### src/rtl/program_sequencer_if.sv
// Harness <-> run-controller bundle for program_sequencer.
// Ports: start/prog_sel/inst/stall_req come from the harness and fetch_unit;
//        fetch_init/fetch_en/start_address/busy/done/timeout/cycle_count go back.
interface program_sequencer_if #(
   parameter int ADDR_W = 9,
   parameter int INST_W = 9,
   parameter int CNT_W  = 16
);
   logic              start;
   logic [1:0]        prog_sel;
   logic [INST_W-1:0] inst;
   logic              stall_req;
   logic              fetch_init;
   logic              fetch_en;
   logic [ADDR_W-1:0] start_address;
   logic              busy;
   logic              done;
   logic              timeout;
   logic [CNT_W-1:0]  cycle_count;

   // master: harness / fetch side that drives requests and instructions
   modport master (
      output start, prog_sel, inst, stall_req,
      input  fetch_init, fetch_en, start_address, busy, done, timeout, cycle_count
   );

   // slave: the sequencer itself
   modport slave (
      input  start, prog_sel, inst, stall_req,
      output fetch_init, fetch_en, start_address, busy, done, timeout, cycle_count
   );
endinterface

### src/rtl/program_sequencer.sv
// Run controller for fetch_unit: looks up a program start address, pulses
// fetch init for one cycle, then enables fetch until HALT or watchdog expiry.
// Ports: clk, reset (sync, active-high), bus (program_sequencer_if.slave).
module program_sequencer #(
   parameter int                ADDR_W      = 9,
   parameter int                INST_W      = 9,
   parameter int                CNT_W       = 16,
   parameter logic [INST_W-1:0] HALT_OPCODE = 9'b000000001,
   parameter logic [ADDR_W-1:0] PROG0_ADDR  = 9'd0,
   parameter logic [ADDR_W-1:0] PROG1_ADDR  = 9'd64,
   parameter logic [ADDR_W-1:0] PROG2_ADDR  = 9'd128,
   parameter logic [ADDR_W-1:0] PROG3_ADDR  = 9'd256,
   parameter logic [CNT_W-1:0]  MAX_CYCLES  = 16'hFFFF
) (
   input  logic                clk,
   input  logic                reset,
   program_sequencer_if.slave  bus
);

   localparam logic [CNT_W-1:0] CNT_ONE = {{(CNT_W-1){1'b0}}, 1'b1};
   localparam logic [CNT_W-1:0] WD_LAST = MAX_CYCLES - CNT_ONE;

   typedef enum logic [1:0] {IDLE, INIT, RUN, DONE} state_t;

   state_t            state_q, state_d;
   logic [ADDR_W-1:0] start_address_q;
   logic [CNT_W-1:0]  cycle_count_q;
   logic              timeout_q;
   logic [ADDR_W-1:0] prog_addr;
   logic              fetch_init, fetch_en, busy, done, wd_hit;

   always_comb begin
      prog_addr = PROG0_ADDR;
      case (bus.prog_sel)
         2'd0:    prog_addr = PROG0_ADDR;
         2'd1:    prog_addr = PROG1_ADDR;
         2'd2:    prog_addr = PROG2_ADDR;
         default: prog_addr = PROG3_ADDR;
      endcase
   end

   always_comb begin
      state_d    = state_q;
      fetch_init = 1'b0;
      fetch_en   = 1'b0;
      busy       = 1'b0;
      done       = 1'b0;
      wd_hit     = 1'b0;
      case (state_q)
         IDLE: begin
            if (bus.start) state_d = INIT;
         end
         INIT: begin
            fetch_init = 1'b1;
            fetch_en   = 1'b1;
            busy       = 1'b1;
            state_d    = RUN;
         end
         RUN: begin
            busy     = 1'b1;
            fetch_en = ~bus.stall_req;
            // A stalled cycle carries a stale inst, so neither HALT nor the
            // watchdog is evaluated until the datapath frees up.
            if (!bus.stall_req) begin
               if (bus.inst == HALT_OPCODE) begin
                  fetch_en = 1'b0;   // leave pc parked on the HALT word
                  state_d  = DONE;
               end else if (cycle_count_q >= WD_LAST) begin
                  // >= rather than == so a stall landing on the limit cycle
                  // cannot let the run slip past the watchdog.
                  wd_hit  = 1'b1;
                  state_d = DONE;
               end
            end
         end
         DONE: begin
            done    = 1'b1;
            state_d = IDLE;
         end
         default: state_d = IDLE;
      endcase
   end

   always_ff @(posedge clk) begin
      if (reset) begin
         state_q         <= IDLE;
         start_address_q <= '0;
         cycle_count_q   <= '0;
         timeout_q       <= 1'b0;
      end else begin
         state_q <= state_d;
         if (state_q == IDLE && bus.start) begin
            start_address_q <= prog_addr;
            cycle_count_q   <= '0;
            timeout_q       <= 1'b0;
         end
         if (state_q == RUN) begin
            if (cycle_count_q != '1) cycle_count_q <= cycle_count_q + CNT_ONE;
            if (wd_hit) timeout_q <= 1'b1;
         end
      end
   end

   assign bus.fetch_init    = fetch_init;
   assign bus.fetch_en      = fetch_en;
   assign bus.busy          = busy;
   assign bus.done          = done;
   assign bus.start_address = start_address_q;
   assign bus.cycle_count   = cycle_count_q;
   assign bus.timeout       = timeout_q;

endmodule

### src/flat_wrapper.sv
// flat-port wrapper written by rule: the top's interface ports become plain ports
module program_sequencer_flat 
#(
   parameter int                ADDR_W      = 9,
   parameter int                INST_W      = 9,
   parameter int                CNT_W       = 16,
   parameter logic [INST_W-1:0] HALT_OPCODE = 9'b000000001,
   parameter logic [ADDR_W-1:0] PROG0_ADDR  = 9'd0,
   parameter logic [ADDR_W-1:0] PROG1_ADDR  = 9'd64,
   parameter logic [ADDR_W-1:0] PROG2_ADDR  = 9'd128,
   parameter logic [ADDR_W-1:0] PROG3_ADDR  = 9'd256,
   parameter logic [CNT_W-1:0]  MAX_CYCLES  = 16'hFFFF
)
  (clk, reset, bus_start, bus_prog_sel, bus_inst, bus_stall_req, bus_fetch_init, bus_fetch_en, bus_start_address, bus_busy, bus_done, bus_timeout, bus_cycle_count);
  program_sequencer_if #(.ADDR_W(ADDR_W), .INST_W(INST_W), .CNT_W(CNT_W)) bus_i ();
  input  logic clk;
  input  logic reset;
  input wire logic [$bits(bus_i.start)-1:0] bus_start;
  input wire logic [$bits(bus_i.prog_sel)-1:0] bus_prog_sel;
  input wire logic [$bits(bus_i.inst)-1:0] bus_inst;
  input wire logic [$bits(bus_i.stall_req)-1:0] bus_stall_req;
  output wire logic [$bits(bus_i.fetch_init)-1:0] bus_fetch_init;
  output wire logic [$bits(bus_i.fetch_en)-1:0] bus_fetch_en;
  output wire logic [$bits(bus_i.start_address)-1:0] bus_start_address;
  output wire logic [$bits(bus_i.busy)-1:0] bus_busy;
  output wire logic [$bits(bus_i.done)-1:0] bus_done;
  output wire logic [$bits(bus_i.timeout)-1:0] bus_timeout;
  output wire logic [$bits(bus_i.cycle_count)-1:0] bus_cycle_count;
  assign bus_i.start = bus_start;
  assign bus_i.prog_sel = bus_prog_sel;
  assign bus_i.inst = bus_inst;
  assign bus_i.stall_req = bus_stall_req;
  assign bus_fetch_init = bus_i.fetch_init;
  assign bus_fetch_en = bus_i.fetch_en;
  assign bus_start_address = bus_i.start_address;
  assign bus_busy = bus_i.busy;
  assign bus_done = bus_i.done;
  assign bus_timeout = bus_i.timeout;
  assign bus_cycle_count = bus_i.cycle_count;
  program_sequencer #(.ADDR_W(ADDR_W), .INST_W(INST_W), .CNT_W(CNT_W), .HALT_OPCODE(HALT_OPCODE), .PROG0_ADDR(PROG0_ADDR), .PROG1_ADDR(PROG1_ADDR), .PROG2_ADDR(PROG2_ADDR), .PROG3_ADDR(PROG3_ADDR), .MAX_CYCLES(MAX_CYCLES)) u_core (.clk(clk), .reset(reset), .bus(bus_i));
endmodule
### config.mk
export PLATFORM = ihp-sg13g2
export DESIGN_NAME = program_sequencer_flat
export DESIGN_NICKNAME = d
export VERILOG_FILES = /design/src/rtl/program_sequencer_if.sv /design/src/rtl/program_sequencer.sv /design/src/flat_wrapper.sv
export SDC_FILE = /design/constraint.sdc
export NUM_CORES = 1
export LEC_CHECK = 0
export BUFFER_PORTS_ARGS = -buffer_cell sg13g2_buf_4
export CORE_MARGIN = 20
export CORE_UTILIZATION = 46
export CTS_CLUSTER_DIAMETER = 80
export DETAILED_ROUTE_END_ITERATION = 16
export GPL_TIMING_DRIVEN = 0
export PLACE_DENSITY = 0.77
export SLEW_MARGIN = 20
export SYNTH_ARGS = -nofsm -noshare
export SYNTH_HDL_FRONTEND = slang
export SYNTH_SLANG_ARGS = --single-unit
export TNS_END_PERCENT = 30
### constraint.sdc
create_clock -name clk -period 1.2 [get_ports clk]
set_input_delay 0.06 -clock clk [delete_from_list [all_inputs] [get_ports clk]]
set_output_delay 0.06 -clock clk [all_outputs]
set_load 0.05 [all_outputs]
==> results.py, run 1 <==
metrics = {
    "worst_hold_path": {
        "holdPathStages": 3,
        "hp-start": "bus_prog_sel[1]",
        "worstHoldEndpoint": "u_core.bus.start_address[7]",
        "hold_class": "in -> reg",
    },
    "grt": {
        "first_global_vias": 1208,
        "grt_overflow": 0,
        "grt_max_degree": 9,
        "grt_antenna_before_repair": 0,
        "grt_usage": 0.0609,
        "grt_pass1_wl_mm": 7.80,
    },
    "sta": {
        "worstMarginPinSlew_ns": 0.254,
        "post-route-period-util": 1.03,
        "drv_fanout": 0,
        "setup_viol": 2,
        "drv_slew": 0,
        "setup_slack_ns": -0.0385,
        "rsz0062_at_grt": "yes",
        "max_freq_ghz": 0.807,
        "post-route-min-period_ns": 1.24,
        "relSlewSlack": 0.899,
        "fin_worst_skew_ns": 0.00821,
        "hold_violations": 0,
    },
    "placement": {
        "hpwl_mm": 3.74,
        "port_buffers": 37,
        "placed_cells": 199,
        "place_area_sq_um": 2920,
        "gp_congestion": 0.515,
    },
    "clocking": {
        "cts_sinks": 22,
        "clk_path_buf_depth": 2,
        "clk_pin_slew_worst_paths_ns": 0.07,
        "cts_tree": "built",
        "cts_buffers": 5,
        "clock_latency_ns": 0.20,
        "h-tree-depth": 2,
        "holdBufCountCts": 0,
        "cts_root_buf": "buf_2",
    },
    "worst_setup_path": {
        "critical_path_class": "reg -> reg",
        "path_max_fanout": 6,
        "r2r_cells": 5,
        "ff2ff_setup_slack_ns": -0.04,
        "cp-end-kind": "register",
        "worst_setup_path_start_kind": "register",
        "r2r_end": "u_core.bus.cycle_count[10]",
        "path_cells": "nand4_1, or2_1, or4_1, buf_1, a221oi_1",
        "worst_ep_arrival_time_ns": 1.30,
        "cp_slowest_cell": "or4_1",
        "cp.buffers_inverters": 1,
        "cpPeakStageDelay_ns": 0.30,
        "required_ns": 1.26,
        "crit_family": "simple AND/OR/NAND/NOR gates",
        "r2r_start": "u_core.bus.cycle_count[2]",
    },
    "routing": {
        "wl_metal4_um": 66,
        "vias": 1173,
        "drc": 0,
        "metal2Wirelength_mm": 2.96,
        "firstDrtPassIters": 4,
        "wire_per_inst_um": 21.5,
        "antenna_left": 0,
        "metal3WireLength_mm": 1.97,
        "routed_wl_mm": 4.99,
        "avgViaCountPerCell": 5.06,
        "drt_iter0_drc": 41,
    },
    "logic_synthesis": {
        "ys_seq_elements": 22,
        "synth_top_flop_cell": "dfrbpq_1",
        "ys_types": 27,
        "syn-cell-area_sq_um": 2160,
        "synth_top_cell_area_share": 0.499,
        "ys_warn_count": 1,
        "postSynthAreaPerCell_sq_um": 16.1,
        "synth.largest_area_cell": "dfrbpq_1",
        "synth_area_leaders": "dfrbpq_1 (50%), a21oi_1 (6.7%), o21ai_1 (5.9%)",
        "synthMuxAreaShare": 0.00840,
        "synthSimpleGateAreaFrac": 0.293,
        "synthCells": 134,
        "synth_comb_area_leader": "simple AND/OR/NAND/NOR gates",
        "yosys.area_share.xor_xnor": 0,
        "synth_compound_area_frac": 0.139,
        "yosysSeqAreaShare": 0.499,
    },
    "pwr": {
        "vdd_drop_max_uv": 4540,
        "p_leak_nw": 92.5,
        "power.density_nw_per_um2": 463,
    },
    "floorplan": {
        "io_pins": 45,
        "dieArea_sq_um": 11800,
        "start_util": 0.493,
        "die_w_um": 109,
        "core_area_sq_um": 4380,
        "rows": 17,
        "die_y_um": 109,
        "n_tap_cell": 0,
    },
    "finish": {
        "final_cell_mix": "buf_4 (36), buf_1 (34), tiehi (22)",
        "area_growth_pct": 50.3,
        "diodes": 0,
        "nNetsFinal": 246,
        "final_layout_size_suffix_gt1_frac": 0.323,
        "fin_area_sq_um": 3250,
        "mostFrequentLayoutCell": "buf_4",
        "fin_cells": 232,
    },
    "outcome": {
        "outcome": "finished with violations",
        "violations": "setup timing",
    },
    "flow_run": {
        "maxCapViolCount": 0,
    },
}
cell families after synthesis:
| kind of cell | count (synthesis) |
|---|---|
| mux | 1 |
| other cells | 2 |
| simple gates | 62 |
| compound gates | 32 |
| buf+inv | 15 |
| flops | 22 |
cell type report:
cell class                 instances  area, sq um
buffer                             8         74.4
clock buffer                       6         52.6
timing repair buffer              65          767
tie                               28          203
clock inverter                     2         10.9
sequential                        22         1100
multi-input combinational         95         1010
inverter                           6         32.7
fill                             199         1130
what timing repair did:
item | in CTS | in global routing
hold endpoints to repair | 0 | 0
gates resized for setup | 7 | 12
endpoints found under the setup margin | 14 | 19
setup buffers | 16 | 11
pin swaps | 10 | 16
worst min-delay path, cell delays in order:
cell and delay [ns]:
buf_4 0.06, nand3b_1 0.04, a21oi_1 0.05
metrics by stage:
| step | hold WS [ns] | setup WS, ns | power (mW) | setup TNS (ns) | util |
|---|---|---|---|---|---|
| after floorplan | 0.174 | 0.0245 | 1.16 | 0 | - |
| after global placement | 0.254 | -0.0533 | 1.22 | -0.175 | 0.663 |
| after detailed placement | 0.262 | -0.178 | 1.23 | -0.982 | 0.666 |
| after CTS | 0.0446 | 0.00179 | 1.49 | 0 | 0.714 |
| after global routing | 0.0312 | -0.0920 | 1.56 | -0.641 | 0.741 |
| final | 0.0536 | -0.0385 | 1.50 | -0.0520 | 0.741 |
flip-flops by register name, indices dropped and copies added, names as in the netlist:
register,cells
u_core.bus.cycle_count,16
u_core.bus.start_address,3
u_core.bus.timeout,1
u_core.state_q,2
how the worst max path moves through the flow:
| stage | start | endpoint | slack (ns) | depth (start not counted) |
|---|---|---|---|---|
| 5_1_grt | u_core.bus.cycle_count[2] | u_core.bus.cycle_count[10] | -0.09 | 5 |
| 4_1_cts | u_core.state_q[0] | u_core.bus.cycle_count[13] | 0.002 | 7 |
| 3_5_place_dp | u_core.state_q[0] | u_core.bus.cycle_count[12] | -0.18 | 7 |
| 6_report | u_core.bus.cycle_count[2] | u_core.bus.cycle_count[10] | -0.04 | 5 |
| 2_1_floorplan | u_core.bus.cycle_count[13] | u_core.bus.cycle_count[12] | 0.02 | 4 |
| 3_3_place_gp | u_core.state_q[1] | u_core.bus.cycle_count[7] | -0.05 | 5 |
cells in the mapped netlist, types with 4 or more instances:
master,count
inv_1,6
and2_1,5
a21oi_1,16
nand2b_1,5
o21ai_1,14
nand2_1,9
buf_1,8
nor4_1,4
nand3_1,4
dfrbpq_1,22
nor2_1,9
nor3_2,5
power by group:
group          switching (mW)  internal (mW)  total [mW]
sequential            0.00875           1.00        1.01
clock                   0.163         0.0977       0.260
combinational           0.132         0.0973       0.229
layer usage:
layer	share of wire	vias to the layer above	global-route usage
Metal2	0.59	503	0.161
Metal4	0.013	0	0
Metal1	-	658	-
Metal5	0	-	0
Metal3	0.39	12	0.0920
No activity file was read; power rests on OpenSTA's default activity.
==> inputs of run 2 (changes only) <==
--- a/config.mk
+++ b/config.mk
@@ -7,11 +7,13 @@
 export LEC_CHECK = 0
 export BUFFER_PORTS_ARGS = -buffer_cell sg13g2_buf_4
 export CORE_MARGIN = 20
-export CORE_UTILIZATION = 46
+export CORE_UTILIZATION = 47
+export CTS_BUF_LIST = sg13g2_buf_8
 export CTS_CLUSTER_DIAMETER = 80
 export DETAILED_ROUTE_END_ITERATION = 16
 export GPL_TIMING_DRIVEN = 0
-export PLACE_DENSITY = 0.77
+export PLACE_DENSITY = 0.79
+export RECOVER_POWER = 50
 export SLEW_MARGIN = 20
 export SYNTH_ARGS = -nofsm -noshare
 export SYNTH_HDL_FRONTEND = slang
==> run 2 against run 1 <==
  * The run still ends with setup timing unresolved
  * Global-route usage is 0.27 points higher
  * Clock power is 93% higher
  * Die area is 1.3% lower
  * Combinational power is 4% higher
  * Sequential power hardly changed
  * Sequential cell count stayed put
  * Maximum frequency is 0.86% higher
  * First-iteration DRC count is 120% higher
  * Core utilization is 3.6 points higher
  * Final cell count is 6.0% higher
  * Largest power group unchanged
==> results.py, run 2 (same netlist as run 1, synthesis figures left out) <==
metrics = {
    "outcome": {
        "outcome": "finished with violations",
        "violations": "setup timing",
    },
    "worst_setup_path": {
        "r2r_end": "u_core.bus.cycle_count[12]",
        "critical_path_class": "reg -> reg",
        "cp_slowest_cell": "dfrbpq_2",
        "crit_family": "simple AND/OR/NAND/NOR gates",
        "cpMostUsedCell": "buf_1",
        "r2r_start": "u_core.bus.cycle_count[5]",
        "ff2ff_setup_slack_ns": -0.03,
        "setup.worst_path.start": "u_core.bus.cycle_count[5]",
        "required_ns": 1.21,
        "path_max_fanout": 5,
        "cpPeakStageDelay_ns": 0.19,
        "worst_setup_path_start_kind": "register",
        "worst_ep_arrival_time_ns": 1.24,
        "r2r_cells": 8,
        "cp.buffers_inverters": 3,
        "cp-end-kind": "register",
        "path_cells": "nand4_1, buf_2, buf_1, or3_1, buf_1, nor2_2, and4_1, nor3_2",
    },
    "floorplan": {
        "die_y_um": 108,
        "rows": 17,
        "io_pins": 45,
        "n_tap_cell": 0,
        "start_util": 0.500,
        "core_area_sq_um": 4320,
        "die_w_um": 108,
        "dieArea_sq_um": 11600,
    },
    "sta": {
        "post-route-min-period_ns": 1.23,
        "hold_violations": 0,
        "setup_slack_ns": -0.0279,
        "worstMarginPinSlew_ns": 0.394,
        "post-route-period-util": 1.02,
        "max_freq_ghz": 0.814,
        "setup_viol": 3,
        "drv_fanout": 0,
        "drv_slew": 0,
        "fin_worst_skew_ns": 0.00447,
        "rsz0062_at_grt": "yes",
        "relSlewSlack": 0.843,
    },
    "clocking": {
        "cts_tree": "built",
        "cts_sinks": 22,
        "cts_root_buf": "buf_8",
        "h-tree-depth": 2,
        "cts_buffers": 5,
        "clk_path_buf_depth": 2,
        "clock_latency_ns": 0.14,
        "holdBufCountCts": 0,
        "clk_pin_slew_worst_paths_ns": 0.03,
    },
    "grt": {
        "grt_overflow": 0,
        "grt_antenna_before_repair": 0,
        "grt_usage": 0.0635,
        "grt_max_degree": 9,
        "grt_pass1_wl_mm": 7.78,
        "first_global_vias": 1222,
    },
    "pwr": {
        "p_leak_nw": 86.6,
        "vdd_drop_max_uv": 11300,
        "power.density_nw_per_um2": 525,
    },
    "finish": {
        "final_core_util": 0.777,
        "final_cell_mix": "buf_1 (57), buf_4 (24), tiehi (22)",
        "diodes": 0,
        "fill_cells": 173,
        "area_growth_pct": 55.5,
        "largest_reg_flops": 16,
        "fin_area_sq_um": 3360,
        "nNetsFinal": 260,
        "final_layout_size_suffix_gt1_frac": 0.260,
        "mostFrequentLayoutCell": "buf_1",
    },
    "routing": {
        "routed_wl_mm": 5.60,
        "metal3WireLength_mm": 2.27,
        "wl_metal4_um": 223,
        "metal2Wirelength_mm": 3.10,
        "antenna_left": 0,
        "drt_iter0_drc": 91,
        "wire_per_inst_um": 22.8,
        "avgViaCountPerCell": 5.41,
        "drc": 0,
        "highest_layer": "Metal4",
        "firstDrtPassIters": 4,
        "vias": 1330,
    },
    "worst_hold_path": {
        "holdPathStages": 2,
        "worstHoldEndpoint": "u_core.state_q[0]",
        "hold_class": "in -> reg",
        "hp-start": "reset",
    },
    "flow_run": {
        "maxCapViolCount": 0,
    },
    "placement": {
        "hpwl_mm": 3.79,
        "gp_congestion": 0.560,
        "port_buffers": 37,
        "place_area_sq_um": 2920,
    },
}
[run 2: changes by cell type in the layout (fill, tap and decap cells not counted), moves of 3 or more]
| cell | previous run | this run |
|---|---|---|
| buf_1 | 34 | 57 |
| buf_2 | 6 | 3 |
| buf_4 | 36 | 24 |
| buf_8 | 3 | 7 |
[run 2: layout make-up]
class | count | area (sq um) | area share
flip-flops and latches | 22 | 1100 | 0.327
clock buffers | 5 | 118 | 0.0351
clock inverters | 3 | 16.3 | 0.00486
inverters | 6 | 32.7 | 0.00973
plain buffers | 9 | 81.6 | 0.0243
tie cells | 28 | 203 | 0.0605
multi-input cells | 95 | 1010 | 0.300
repair buffers | 78 | 800 | 0.238
[run 2: per-layer routing]
layer	global-route usage	vias up
Metal1	-	683
Metal2	0.166	599
Metal4	0.000431	0
Metal3	0.0965	48
Metal5	0	-
[run 2: worst max-delay path by stage]
stage,cells after the start,to
floorplan,4,u_core.bus.cycle_count[12]
global route,8,u_core.bus.cycle_count[12]
CTS,6,u_core.bus.cycle_count[9]
detailed placement,7,u_core.bus.cycle_count[12]
finish,8,u_core.bus.cycle_count[12]
global placement,5,u_core.bus.cycle_count[7]
[run 2: through the flow]
| step | TNS, ns | hold WS [ns] | instances | setup slack [ns] | total power, mW |
|---|---|---|---|---|---|
| 2_1_floorplan | 0 | 0.174 | 160 | 0.0245 | 1.16 |
| 3_3_place_gp | -0.134 | 0.259 | 197 | -0.0406 | 1.22 |
| 3_5_place_dp | -1.08 | 0.218 | 199 | -0.151 | 1.23 |
| 4_1_cts | 0 | 0.0653 | 220 | 0.000667 | 1.74 |
| 5_1_grt | -0.647 | 0.0851 | 246 | -0.0794 | 1.81 |
| 6_report | -0.0540 | 0.0887 | 246 | -0.0279 | 1.76 |
[run 2: repair_timing]
item,4_1_cts,5_1_grt
pin swaps,7,21
setup buffers,13,27
setup endpoints to repair,17,20
gates resized for setup,4,15
[run 2: where the power goes]
group | switching (mW) | internal [mW]
logic | 0.140 | 0.0983
registers | 0.00906 | 1.01
clock network | 0.186 | 0.315
total | 0.335 | 1.43
==> inputs of run 3 (changes only) <==
--- a/config.mk
+++ b/config.mk
@@ -5,14 +5,15 @@
 export SDC_FILE = /design/constraint.sdc
 export NUM_CORES = 1
 export LEC_CHECK = 0
+export ABC_AREA = 1
 export BUFFER_PORTS_ARGS = -buffer_cell sg13g2_buf_4
 export CORE_MARGIN = 20
-export CORE_UTILIZATION = 47
+export CORE_UTILIZATION = 48
 export CTS_BUF_LIST = sg13g2_buf_8
 export CTS_CLUSTER_DIAMETER = 80
 export DETAILED_ROUTE_END_ITERATION = 16
 export GPL_TIMING_DRIVEN = 0
-export PLACE_DENSITY = 0.79
+export PLACE_DENSITY = 0.78
 export RECOVER_POWER = 50
 export SLEW_MARGIN = 20
 export SYNTH_ARGS = -nofsm -noshare
==> run 3 against run 2 <==
  * The run now ends clean
  * First-iteration DRC count down 7.7%
  * Worst hold slack got worse by 0.012 ns
  * Core utilization is 10 points lower
  * Synthesized cell count increased by 28%
  * Sequential power grew 7%
  * Worst setup slack improved by 0.13 ns
  * Register-to-register slack improved by 0.13 ns
  * Routed wire length decreased by 9.2%
  * Combinational power rose by 37%
  * Final area down 2.9%
  * Clock power is 1% lower
==> results.py, run 3 <==
metrics = {
    "grt": {
        "grt_usage": 0.0617,
        "grt_antenna_before_repair": 0,
        "grt_pass1_wl_mm": 8.29,
        "grt_overflow": 0,
        "grt_max_degree": 9,
        "first_global_vias": 1316,
    },
    "floorplan": {
        "core_area_sq_um": 4830,
        "die_y_um": 111,
        "io_pins": 45,
        "start_util": 0.504,
        "rows": 18,
        "dieArea_sq_um": 12400,
        "die_w_um": 111,
        "n_tap_cell": 0,
    },
    "logic_synthesis": {
        "yosysSeqAreaShare": 0.442,
        "synth.largest_area_cell": "dfrbpq_1",
        "synth_common_cells": "nand2_1 (25), dfrbpq_1 (22), inv_1 (21)",
        "synthMuxAreaShare": 0,
        "ys_types": 25,
        "ys_seq_elements": 22,
        "yosys.area_share.xor_xnor": 0.0477,
        "synthCells": 171,
        "synth_compound_area_frac": 0.188,
        "synthMostInstantiatedCell": "nand2_1",
        "synth_comb_area_leader": "simple AND/OR/NAND/NOR gates",
        "synth_top_cell_area_share": 0.442,
        "postSynthAreaPerCell_sq_um": 14.2,
        "synthSimpleGateAreaFrac": 0.236,
        "ys_warn_count": 1,
        "syn-cell-area_sq_um": 2440,
        "synth_area_leaders": "dfrbpq_1 (44%), nand2_1 (7.4%), a21oi_2 (6.6%)",
        "synth_top_flop_cell": "dfrbpq_1",
    },
    "placement": {
        "hpwl_mm": 4.14,
        "pre_cts_ws_ns": -0.252,
        "port_buffers": 38,
        "gp_congestion": 0.550,
        "placed_cells": 238,
    },
    "finish": {
        "nNetsFinal": 267,
        "final_cell_mix": "buf_1 (37), nand2_1 (24), inv_1 (23)",
        "fin_cells": 252,
        "diodes": 0,
        "final_core_util": 0.675,
        "largest_reg_flops": 16,
        "multi_input_area_sq_um": 1160,
        "area.sequential_sq_um": 1090,
        "mostFrequentLayoutCell": "buf_1",
        "fill_cells": 265,
        "final_layout_size_suffix_gt1_frac": 0.214,
        "area_growth_pct": 33.8,
    },
    "worst_setup_path": {
        "path_max_fanout": 8,
        "r2r_end": "u_core.bus.cycle_count[7]",
        "cp-end-kind": "register",
        "r2r_start": "u_core.state_q[1]",
        "worst_ep_arrival_time_ns": 1.12,
        "worst_setup_path_start_kind": "register",
        "required_ns": 1.22,
        "cpPeakStageDelay_ns": 0.21,
        "path_cells": "inv_1, nor2_2, buf_8, buf_1, buf_1, o21ai_1, a21oi_1",
        "critical_path_class": "reg -> reg",
        "cpMostUsedCell": "buf_1",
        "r2r_cells": 7,
        "cp_slowest_cell": "dfrbpq_1",
        "ff2ff_setup_slack_ns": 0.1,
    },
    "sta": {
        "drv_fanout": 0,
        "drv_slew": 0,
        "post-route-min-period_ns": 1.10,
        "hold_violations": 0,
        "setup_slack_ns": 0.0988,
        "whs_ns": 0.0764,
        "max_freq_ghz": 0.908,
        "worstMarginPinSlew_ns": 0.238,
        "post-route-period-util": 0.918,
        "setup_viol": 0,
        "relSlewSlack": 0.905,
        "fin_worst_skew_ns": 0.00198,
        "rsz0062_at_grt": "no",
    },
    "flow_run": {
        "maxCapViolCount": 0,
    },
    "pwr": {
        "pwr-share-clk": 0.260,
        "vdd_drop_max_uv": 8160,
        "p_int_mw": 1.47,
        "swShare": 0.228,
        "seq_power_share": 0.569,
        "p_leak_nw": 114,
        "power.density_nw_per_um2": 585,
        "p_sw_mw": 0.436,
        "p_comb_frac": 0.171,
    },
    "routing": {
        "metal3WireLength_mm": 2.21,
        "routed_wl_mm": 5.08,
        "metal2Wirelength_mm": 2.78,
        "antenna_left": 0,
        "firstDrtPassIters": 4,
        "avgViaCountPerCell": 5.13,
        "wl_metal4_um": 91,
        "drt_iter0_drc": 84,
        "drc": 0,
        "vias": 1293,
        "wire_per_inst_um": 20.2,
    },
    "clocking": {
        "h-tree-depth": 2,
        "clock_latency_ns": 0.14,
        "cts_tree": "built",
        "holdBufCountCts": 0,
        "clk_path_buf_depth": 2,
        "clk_pin_slew_worst_paths_ns": 0.03,
        "cts_buffers": 5,
        "cts_root_buf": "buf_8",
        "cts_sinks": 22,
    },
    "worst_hold_path": {
        "holdPathStages": 2,
        "hp-start": "reset",
        "worstHoldEndpoint": "u_core.bus.timeout",
        "hold_class": "in -> reg",
    },
    "outcome": {
        "outcome": "finished clean",
    },
}
==> run 3: changes by cell type after synthesis, moves of 5 or more <==
cell,delta
nand2_1,+16
inv_1,+15
a21oi_2,+11
nor2_2,+6
and2_1,-5
nand3_1,+5
xnor2_1,+5
==> run 3: cells by family (layout without fill, tap and decap cells) <==
logic type	Yosys count	count (layout)
AND/OR/NAND/NOR	66	66
buffers and inverters	30	85
flip-flops	22	22
XOR/XNOR	8	8
AO/OA/AOI/OAI	43	43
other	2	28
==> run 3: worst max-delay path: cells and delay by family, from the launching register on <==
kind	cells	cell delay, ns
AO/OA/AOI/OAI	2	0.17
AND/OR/NAND/NOR	1	0.10
flip-flops	1	0.21
buffers and inverters	4	0.49
==> run 3: how the worst max path moves through the flow <==
stage	startpoint	endpoint	depth (start not counted)
after floorplan	u_core.bus.cycle_count[0]	u_core.bus.cycle_count[11]	7
after global placement	u_core.bus.cycle_count[1]	u_core.bus.cycle_count[11]	7
after detailed placement	u_core.bus.cycle_count[1]	u_core.bus.cycle_count[11]	8
after CTS	u_core.state_q[1]	bus_fetch_en	6
after global routing	u_core.state_q[1]	u_core.bus.cycle_count[5]	7
final	u_core.state_q[1]	u_core.bus.cycle_count[7]	7
==> run 3: metal layers <==
layer,global-route usage,part of all wire
Metal3,0.0914,0.44
Metal4,0,0.018
Metal2,0.165,0.55
Metal5,0,0
==> run 3: area by class of cell <==
cell class / count / area share
multi-input cells: 117 / 0.354
clock buffers: 5 / 0.0362
inverters: 21 / 0.0351
repair buffers: 48 / 0.150
flip-flops and latches: 22 / 0.333
clock inverters: 2 / 0.00334
plain buffers: 9 / 0.0250
tie cells: 28 / 0.0623
==> run 3: through the flow <==
step                      power [mW]  TNS, ns  cell area [sq um]
final                           1.91        0               3260
after global routing            1.98        0               3260
after CTS                       1.93        0               3350
after detailed placement        1.43    -1.89               3200
after global placement          1.41        0               3180
after floorplan                 1.30        0               2630
==> run 3: power groups by stage <==
stage                     sequential (mW)  combinational (mW)  clock, mW
after floorplan                      1.14               0.159          0
after global placement               1.09               0.323          0
after detailed placement             1.09               0.334          0
after CTS                            1.09               0.338      0.509
after global routing                 1.09               0.353      0.540
final                                1.09               0.326      0.496
==> run 3: what timing repair did <==
action | 4_1_cts | 5_1_grt
setup endpoints to repair | 12 | 14
pin swaps | 2 | 3
setup buffers | 2 | 5
gates resized for setup | 3 | 7
